--- config.mk ---
export PLATFORM = ihp-sg13g2
export DESIGN_NAME = ex_muldiv_unit
export DESIGN_NICKNAME = d
export VERILOG_FILES = /design/src/rtl/ex_muldiv_unit.sv
export SDC_FILE = /design/constraint.sdc
export NUM_CORES = 1
export LEC_CHECK = 0
export BUFFER_PORTS_ARGS = -buffer_cell sg13g2_buf_4
export CAP_MARGIN = 15
export CORE_MARGIN = 24
export CORE_UTILIZATION = 50
export DETAILED_ROUTE_END_ITERATION = 10
export PLACE_DENSITY = 0.71
export SLEW_MARGIN = 20
export SYNTH_ARGS = -nofsm -noshare
export SYNTH_HDL_FRONTEND = slang
export SYNTH_SLANG_ARGS = --single-unit
--- constraint.sdc ---
create_clock -name clk_i -period 2.3 [get_ports clk_i]
set_input_delay 0.46 -clock clk_i [delete_from_list [all_inputs] [get_ports clk_i]]
set_output_delay 0.46 -clock clk_i [all_outputs]
set_load 0.1 [all_outputs]
--- src/rtl/ex_muldiv_unit.sv ---
// EX-stage forwarding operand mux plus a 32-iteration unsigned MUL/DIV/REM engine
// that stalls the pipeline from the start cycle until the result is ready.
module ex_muldiv_unit (
  input  logic        clk_i,
  input  logic        rst_i,
  input  logic        valid_i,
  input  logic [1:0]  op_i,
  input  logic        flush_i,
  input  logic [31:0] Rs_data_i,
  input  logic [31:0] Rt_data_i,
  input  logic [31:0] EX_MEM_data_i,
  input  logic [31:0] MEM_WB_data_i,
  input  logic [1:0]  Rs_fwd_i,
  input  logic [1:0]  Rt_fwd_i,
  output logic [31:0] rs_op_o,
  output logic [31:0] rt_op_o,
  output logic [31:0] result_o,
  output logic        done_o,
  output logic        stall_o
);

  // state  | meaning
  // S_IDLE | waiting for a MUL/DIV/REM start cycle
  // S_BUSY | one shift-add or restoring-divide iteration per cycle
  // S_DONE | result_o valid, done_o pulses, back to S_IDLE next cycle
  typedef enum logic [1:0] {S_IDLE, S_BUSY, S_DONE} state_e;

  localparam logic [1:0] OP_MUL = 2'b01;
  localparam logic [1:0] OP_DIV = 2'b10;

  state_e      state_q, state_d;
  logic [4:0]  cnt_q, cnt_d;
  logic [31:0] a_q, a_d;
  logic [31:0] b_q, b_d;
  logic [1:0]  op_q, op_d;
  logic        dz_q, dz_d;
  logic [63:0] rq_q, rq_d;
  logic [31:0] result_q, result_d;
  logic [32:0] diff;
  logic        start_w;

  always_comb begin
    unique case (Rs_fwd_i)
      2'b10:   rs_op_o = EX_MEM_data_i;
      2'b01:   rs_op_o = MEM_WB_data_i;
      default: rs_op_o = Rs_data_i;
    endcase
    unique case (Rt_fwd_i)
      2'b10:   rt_op_o = EX_MEM_data_i;
      2'b01:   rt_op_o = MEM_WB_data_i;
      default: rt_op_o = Rt_data_i;
    endcase
  end

  assign start_w  = (state_q == S_IDLE) && valid_i && (op_i != 2'b00) && !flush_i;
  assign stall_o  = start_w || ((state_q == S_BUSY) && !flush_i);
  assign done_o   = (state_q == S_DONE) && !flush_i;
  assign result_o = result_q;

  // Trial subtract of the divisor from the shifted-in upper half; bit 32 is the borrow.
  assign diff = {1'b0, rq_q[62:31]} - {1'b0, b_q};

  always_comb begin
    state_d  = state_q;
    cnt_d    = cnt_q;
    a_d      = a_q;
    b_d      = b_q;
    op_d     = op_q;
    dz_d     = dz_q;
    rq_d     = rq_q;
    result_d = result_q;
    unique case (state_q)
      S_IDLE: begin
        if (start_w) begin
          state_d = S_BUSY;
          a_d     = rs_op_o;
          b_d     = rt_op_o;
          op_d    = op_i;
          cnt_d   = 5'd0;
          dz_d    = (rt_op_o == 32'd0);
          rq_d    = (op_i == OP_MUL) ? 64'd0 : {32'd0, rs_op_o};
        end
      end
      S_BUSY: begin
        if (flush_i) begin
          state_d = S_IDLE;
        end else begin
          cnt_d = cnt_q + 5'd1;
          if (op_q == OP_MUL) begin
            if (b_q[0]) rq_d[31:0] = rq_q[31:0] + a_q;
            a_d = {a_q[30:0], 1'b0};
            b_d = {1'b0, b_q[31:1]};
          end else if (diff[32]) begin
            rq_d = {rq_q[62:0], 1'b0};
          end else begin
            rq_d = {diff[31:0], rq_q[30:0], 1'b1};
          end
          if (cnt_q == 5'd31) begin
            state_d = S_DONE;
            if (op_q == OP_MUL)      result_d = rq_d[31:0];
            else if (op_q == OP_DIV) result_d = dz_q ? 32'hFFFF_FFFF : rq_d[31:0];
            else                     result_d = dz_q ? a_q : rq_d[63:32];
          end
        end
      end
      S_DONE:  state_d = S_IDLE;
      default: state_d = S_IDLE;
    endcase
  end

  always_ff @(posedge clk_i or negedge rst_i) begin
    if (!rst_i) begin
      state_q  <= S_IDLE;
      cnt_q    <= 5'd0;
      a_q      <= 32'd0;
      b_q      <= 32'd0;
      op_q     <= 2'b00;
      dz_q     <= 1'b0;
      rq_q     <= 64'd0;
      result_q <= 32'd0;
    end else begin
      state_q  <= state_d;
      cnt_q    <= cnt_d;
      a_q      <= a_d;
      b_q      <= b_d;
      op_q     <= op_d;
      dz_q     <= dz_d;
      rq_q     <= rq_d;
      result_q <= result_d;
    end
  end

endmodule

## After elaboration in Yosys (flattened, before gate mapping)

Cells that the tools add are included.

- Add/subtract/negate cells: 3
- Equal/unequal tests: 14
- Multiplexer cells: 29
- Bitwise gates (word level): 1
- Reductions and logical operators: 16

Operators with widths:

| kind | count |
|---|---|
| two-way mux 32 bit | 14 |
| case mux 32 bit (2 select lines) | 4 |
| two-way mux 64 bit | 3 |
| case mux 64 bit (2 select lines) | 1 |
| subtractor 32 x 32 -> 33 bit | 1 |
| adder 32 bit | 1 |
| zero test 32 bit | 1 |
| equality test 2 x 1 -> 1 bit (second input constant) | 5 |
| two-way mux 5 bit | 2 |
| case mux 5 bit (2 select lines) | 1 |
| equality test 2 bit (second input constant) | 4 |
| two-way mux 2 bit | 3 |
| AND reduction 3 bit | 2 |
| adder 5 x 1 -> 5 bit (second input constant) | 1 |
| equality test 5 bit (second input constant) | 1 |
| logical AND 1 bit | 5 |
| != test 2 bit (second input constant) | 2 |
| case mux 2 bit (2 select lines) | 1 |
| AND reduction 2 bit | 2 |
| AND reduction 4 bit | 1 |
| nonzero test 2 bit | 2 |
| != test 3 x 2 -> 1 bit (second input constant) | 1 |
| zero test 2 bit | 1 |
| != test 2 x 1 -> 1 bit (second input constant) | 1 |
| 3 further kinds | 3 |

- Register bits: 170
- Word-level logic and storage cells: 71

## Longest topological paths before layout

Gate-level depths: netlist of the first run.

- Depth in word-level cells: 6
- Mapped depth: 18

## Worst setup path after synthesis of the first run

Ideal clock, no wire load.

- Path kind: input-to-output
- Start point: input Rs_fwd_i[0]
- End point: output rs_op_o[12]
- Arrival time: 1969 ps
- Data required time: 1840 ps
- Slack: -129 ps
- Stages on the path: 6
- Cells stage by stage: buf_1 > buf_1 > buf_1 > buf_1 > o21ai_1 > a21oi_1

- Cells in the longest elaborated chain, start to end: 2
- Elaborated cells between the ends (all ways): 3

RTL lines:

| element | RTL line | text |
|---|---|---|
| start, declared | 13 | `input logic [1:0] Rs_fwd_i,` |
| equality test 2 x 1 -> 1 bit / equality test 2 bit (equally long branches) | 43 | `unique case (Rs_fwd_i)` |
| case mux 32 bit (2 select lines) * | 43 |  |
| end, declared | 15 | `output logic [31:0] rs_op_o,` |

Every way passes the cells marked *; elsewhere a longest branch is shown, timed or not.

## Final worst setup path of the first run

- Start point: register b_q[4]
- End point: register result_q[18], in the netlist result_o[18]

- Cells in the longest elaborated chain, start to end: 6

RTL lines:

| element | RTL line | text |
|---|---|---|
| start, declared | 34 | `logic [31:0] b_q, b_d;` |
| start signal, assigned | 116 | `b_q <= 32'd0;` |
| start signal, assigned | 125 | `b_q <= b_d;` |
| subtractor 32 x 32 -> 33 bit | 61 | `assign diff = {1'b0, rq_q[62:31]} - {1'b0, b_q};` |
| two-way mux 64 bit | 93 | `end else if (diff[32]) begin` |
| two-way mux 32 bit | 89 | `if (op_q == OP_MUL) begin` |
| two-way mux 32 bit | 102 | `else result_d = dz_q ? a_q : rq_d[63:32];` |
| two-way mux 32 bit | 101 | `else if (op_q == OP_DIV) result_d = dz_q ? 32'hFFFF_FFFF : rq_d[31:0];` |
| two-way mux 32 bit | 100 | `if (op_q == OP_MUL) result_d = rq_d[31:0];` |
| end signal, assigned | 129 | `result_q <= result_d;` |
| end, declared | 38 | `logic [31:0] result_q, result_d;` |

No other way between the ends.
A chain may end at the register's enable or synchronous reset.

==> flow_summary.toml, run 1 <==
[status]
outcome = "complete, but fails checks"
violations = "fanout limit"

[worst_setup_path]
start_kind = "flip-flop"
worstPathRequired_ns = 2.55
reg2reg_to = "result_o[18]$_DFFE_PN0P_"
endpoint = "result_o[18]$_DFFE_PN0P_"
arrival_ns = 2.47
crit_type = "flip-flop to flip-flop"
r2r_setup_slack_ns = 0.08
worst-path-max-fanout = 8
rr_startpoint = "b_q[4]$_DFFE_PN0P_"
end_kind = "flip-flop"
crit_path_start = "b_q[4]$_DFFE_PN0P_"
rr_worst_depth = 13

[power]
swShare = 0.379
leakagePower_nw = 1640
power_switching_mw = 5.80
p_seq_frac = 0.368
combPwrFrac = 0.428
peakVddDrop_mv = 50.3
internal-power_mw = 9.50
p_clk_frac = 0.204
power_density_mw_per_mm2 = 442

[clocking]
cts_made_buffers = 49
cts.path.max_buffers = 3
clock-sinks = 169
cts_tree = "built"
root_buffer = "buf_8"
htreeDepth = 5
clk_latency_ns = 0.38
path_clk_slew_ns = 0.03

[final_layout]
stdcell_count = 2710
final_core_util = 0.604
final_nets = 2841
mostFrequentLayoutCells = "buf_1 (314), nor2_1 (280), o21ai_1 (277)"
final_common_cell = "buf_1"
antenna_cells = 0
drive_above_1_share = 0.141
syn_to_final_growth_pct = 19.3

[timing]
worst_pin_slew_ns = 0.543
setup_tns_ns = 0
hold_viol = 0
setup_viol = 0
rsz0062_at_grt = "yes"
max_freq_ghz = 0.451
min_period_ns = 2.22
drv_slew = 0
timing.final.crit_share = 0.963
fin_worst_skew_ns = 0.0102
drv_fanout = 1
max_slew_margin = 0.783
hold_slack_ns = 0.293

[synth]
syn_inst = 2354
yosysWarnings = 1
synth_area_per_cell_um2 = 12.3
synth_cell_types = 37
syn_area_mm2 = 0.0290
synth_nets = 2492
ys_seq_area_frac = 0.285
synthFlopType = "dfrbpq_1"
ys_ff_latch = 169

[global_routing]
grt_pass1_wl_mm = 135
track_usage = 0.141
overflow = 0
antenna_found_initial = 0
grt_pass1_vias = 17600
grt_max_degree = 17

[detailed_routing]
routed_wl_mm = 93.3
drc = 0
viasPerCell = 6.93
wl_per_cell_um = 34.4
metal3_length_mm = 42.6
vias = 18800
drtIter0Drc = 1589
wl_metal4_mm = 8.76
firstDrtPassIters = 5
metal2_length_mm = 41.8
ant_nets = 0

[placement]
dp_hpwl_mm = 77.9
dp_cells = 2631
port_buffers = 235
gp_congestion = 0.676

[flow_run]
drv_cap = 0

[floorplanning]
die-area_mm2 = 0.0834
die-height_um = 289
placement_rows = 63
taps = 0
ios = 236
initial_core_util = 0.507
die_x_um = 289
coreArea_mm2 = 0.0573

[worst_hold_path]
worst_hold_path_type = "primary input to flip-flop"
what timing repair did:
action	in CTS	in global routing
hold buffers	0	0
setup buffers	3	19
resized for setup	2	37
pin swaps	3	51
endpoints found under the hold margin	0	0
endpoints found under the setup margin	27	69
how the worst min path moves through the flow:
| stage | startpoint | depth (start not counted) | endpoint |
|---|---|---|---|
| 2_1_floorplan | rq_q[59]$_DFFE_PN0P_ | 2 | rq_q[59]$_DFFE_PN0P_ |
| 3_3_place_gp | cnt_q[3]$_DFFE_PN0P_ | 2 | cnt_q[3]$_DFFE_PN0P_ |
| 3_5_place_dp | result_o[30]$_DFFE_PN0P_ | 1 | result_o[30]$_DFFE_PN0P_ |
| 4_1_cts | op_i[0] | 2 | op_q[0]$_DFFE_PN0P_ |
| 5_1_grt | op_i[0] | 2 | op_q[0]$_DFFE_PN0P_ |
| 6_report | op_i[0] | 2 | op_q[0]$_DFFE_PN0P_ |
worst max-delay path, cell delays in order (launching register included):
cell and delay, ns:
dfrbpq_1 0.18, nand2b_2 0.09, a221oi_1 0.10, or4_1 0.25, a221oi_1 0.20, a21o_2 0.18
nand3_1 0.12, a21o_2 0.17, a21oi_2 0.15, buf_8 0.14, or3_1 0.10, nand4_1 0.16
a221oi_1 0.19, o21ai_1 0.07
logic make-up after synthesis:
family,share of synthesized area
compound gates,0.235
xor+xnor,0.0500
buf+inv,0.102
flops,0.285
mux,0.0600
simple gates,0.268
stage by stage:
| stage | worst slack [ns] | cell area [um2] | power [mW] |
|---|---|---|---|
| after detailed placement | -0.105 | 32700 | 11.9 |
| after global routing | -0.0649 | 34600 | 16.0 |
| after CTS | 0.0000639 | 34200 | 15.0 |
| after global placement | 0.0188 | 32700 | 11.7 |
| final | 0.0850 | 34600 | 15.3 |
| after floorplan | 0.00715 | 29100 | 10.2 |
routing by layer:
layer | share of wire | vias to the layer above | GRT usage
Metal5 | 0.0020 | - | 0.000816
Metal4 | 0.094 | 22 | 0.0138
Metal3 | 0.46 | 1139 | 0.229
Metal2 | 0.45 | 8755 | 0.332
Metal1 | - | 8873 | -
cell usage after synthesis, types with 49 or more instances:
master	n	area share
buf_1	251	0.063
dfrbpq_1	169	0.29
a22oi_1	52	0.019
inv_1	85	0.016
nand3_1	84	0.026
nand2b_1	112	0.035
mux2_1	96	0.060
nor2_1	284	0.071
o21ai_1	277	0.087
a21oi_1	286	0.089
nand2_1	160	0.040
nor3_1	49	0.015
and2_1	54	0.017
xnor2_1	70	0.035
final cells by class:
class | count | area (um2)
multi-input cells | 1797 | 17900
fillers | 3106 | 22700
clock buffers | 49 | 1500
flip-flops and latches | 169 | 8280
repair buffers | 599 | 6350
clock inverters | 9 | 49.0
inverters | 87 | 477
registers in the layout, indices dropped and copies added, names as in the netlist:
name,flops
cnt_q,5
result_o,32
op_q,2
dz_q,1
state_q,2
rq_q,63
b_q,32
a_q,32
power by group through the flow:
stage / combinational (mW) / clock (mW) / sequential (mW)
final: 6.55 / 3.12 / 5.62
after global routing: 7.07 / 3.24 / 5.70
after CTS: 6.29 / 3.10 / 5.60
after detailed placement: 6.24 / 0 / 5.62
after global placement: 6.13 / 0 / 5.60
after floorplan: 5.15 / 0 / 5.05
Power figures use the tool's default switching activity.
==> run 2: changes to the inputs <==
==> constraint.sdc (replaced) <==
create_clock -name clk_i -period 2.4 [get_ports clk_i]
set_input_delay 0.48 -clock clk_i [delete_from_list [all_inputs] [get_ports clk_i]]
set_output_delay 0.48 -clock clk_i [all_outputs]
set_load 0.1 [all_outputs]
==> flow_summary.toml, run 2 (synthesis gave the netlist of run 1 again) <==
[worst_setup_path]
end_kind = "flip-flop"
rr_startpoint = "b_q[6]$_DFFE_PN0P_"
arrival_ns = 2.53
crit_path_start = "b_q[6]$_DFFE_PN0P_"
start_kind = "flip-flop"
worst-path-max-fanout = 8
worstPathRequired_ns = 2.65
crit_type = "flip-flop to flip-flop"

[final_layout]
mostFrequentLayoutCells = "buf_1 (303), nor2_1 (284), o21ai_1 (277)"
fin_area_mm2 = 0.0341
largest_reg_flops = 63
stdcell_count = 2680
drive_above_1_share = 0.129
final_core_util = 0.596
fillers = 3134
antenna_cells = 0
top_register = "rq_q"
syn_to_final_growth_pct = 17.6
final_nets = 2811
final_common_cell = "buf_1"

[timing]
max_freq_ghz = 0.438
fin_worst_skew_ns = 0.00924
drv_fanout = 1
hold_slack_ns = 0.285
min_period_ns = 2.28
setup_viol = 0
max_slew_margin = 0.808
timing.final.crit_share = 0.951
hold_viol = 0
rsz0062_at_grt = "yes"
drv_slew = 0
worst_pin_slew_ns = 0.483

[power]
combPwrFrac = 0.420
swShare = 0.378
internal-power_mw = 9.03
leakagePower_nw = 1670
p_seq_frac = 0.374
power_switching_mw = 5.49
power_density_mw_per_mm2 = 425
p_clk_frac = 0.207
peakVddDrop_mv = 10.2

[detailed_routing]
viasPerCell = 6.94
vias = 18600
wl_per_cell_um = 34.3
drc = 0
metal3_length_mm = 41.9
wl_metal4_mm = 8.29
drtIter0Drc = 1928
metal2_length_mm = 41.4
ant_nets = 0
routed_wl_mm = 91.9
firstDrtPassIters = 5

[placement]
gp_congestion = 0.683
dp_hpwl_mm = 76.7
dp_cells = 2607
place_area_mm2 = 0.0324
port_buffers = 235

[clocking]
root_buffer = "buf_8"
cts_made_buffers = 49
hold_buffers = 0
cts_tree = "built"
path_clk_slew_ns = 0.03
clk_latency_ns = 0.38
clock-sinks = 169
cts.path.max_buffers = 3
htreeDepth = 5

[status]
outcome = "complete, but fails checks"
violations = "fanout limit"

[floorplanning]
placement_rows = 63
die_x_um = 289
coreArea_mm2 = 0.0573
taps = 0
die-area_mm2 = 0.0834
initial_core_util = 0.507
ios = 236
die-height_um = 289

[worst_hold_path]
min_from = "result_o[24]$_DFFE_PN0P_"
worst_hold_path_type = "flip-flop to flip-flop"

[flow_run]
drv_cap = 0

[global_routing]
antenna_found_initial = 0
grt_max_degree = 17
grt_pass1_vias = 17500
track_usage = 0.139
overflow = 0
grt_pass1_wl_mm = 133
## run 2: cell types whose count changed in the layout (fill, tap and decap cells not counted), sizes merged
| cell | previous run | this run |
|---|---|---|
| buf | 648 | 618 |
## run 2: area by class of cell
type,instances,area (um2),share of cell area
clock buffers,49,1500,0.0441
clock inverters,9,49.0,0.00144
inverters,87,477,0.0140
multi-input cells,1797,17800,0.523
flip-flops and latches,169,8280,0.243
repair buffers,569,5970,0.175
## run 2: worst max-delay path: stages, from the launching register on
cell and delay, ns:
dfrbpq_2 0.19, buf_2 0.08, nor2b_1 0.04, nand2b_1 0.08, or4_1 0.25, a221oi_1 0.23
a21o_2 0.19, nand3_1 0.12, a21o_2 0.17, a21oi_2 0.12, buf_8 0.12, buf_4 0.11
or3_1 0.09, nand3_1 0.12, a221oi_1 0.16, o21ai_1 0.08
## run 2: per-layer routing
layer / vias up / global-route usage / part of all wire
Metal1: 8809 / - / -
Metal2: 8654 / 0.332 / 0.45
Metal3: 1096 / 0.227 / 0.46
Metal4: 33 / 0.0109 / 0.090
Metal5: - / 0 / 0.0032
## run 2: path summary, 6_finish.rpt
check | end | slack [ns] | depth (start not counted)
max | result_o[4]$_DFFE_PN0P_ | 0.12 | 15
min | result_o[24]$_DFFE_PN0P_ | 0.29 | 2
max reg2reg | result_o[4]$_DFFE_PN0P_ | 0.12 | 15
min reg2reg | result_o[24]$_DFFE_PN0P_ | 0.29 | 2
max in group asynchronous | rq_q[2]$_DFFE_PN0P_ | 1.32 | 4
min in group asynchronous | b_q[31]$_DFFE_PN0P_ | 0.49 | 2
## run 2: repair_timing
item,CTS,global route
pin swaps,1,12
setup endpoints to repair,4,40
setup buffers,1,15
resized for setup,0,8
## run 2: metrics by stage
stage	setup WS (ns)	total power, mW	TNS [ns]
2_1_floorplan	0.0672	9.77	0
3_3_place_gp	0.105	11.2	0
3_5_place_dp	-0.0127	11.3	-0.0127
4_1_cts	0.0361	14.3	0
5_1_grt	-0.0331	15.2	-0.212
6_report	0.118	14.5	0
## run 2: power by group through the flow
stage	registers, mW	clock network (mW)	logic [mW]
after global placement	5.41	0	5.77
after CTS	5.40	2.99	5.92
after detailed placement	5.43	0	5.88
after floorplan	4.84	0	4.93
final	5.42	3.00	6.09
after global routing	5.50	3.12	6.59
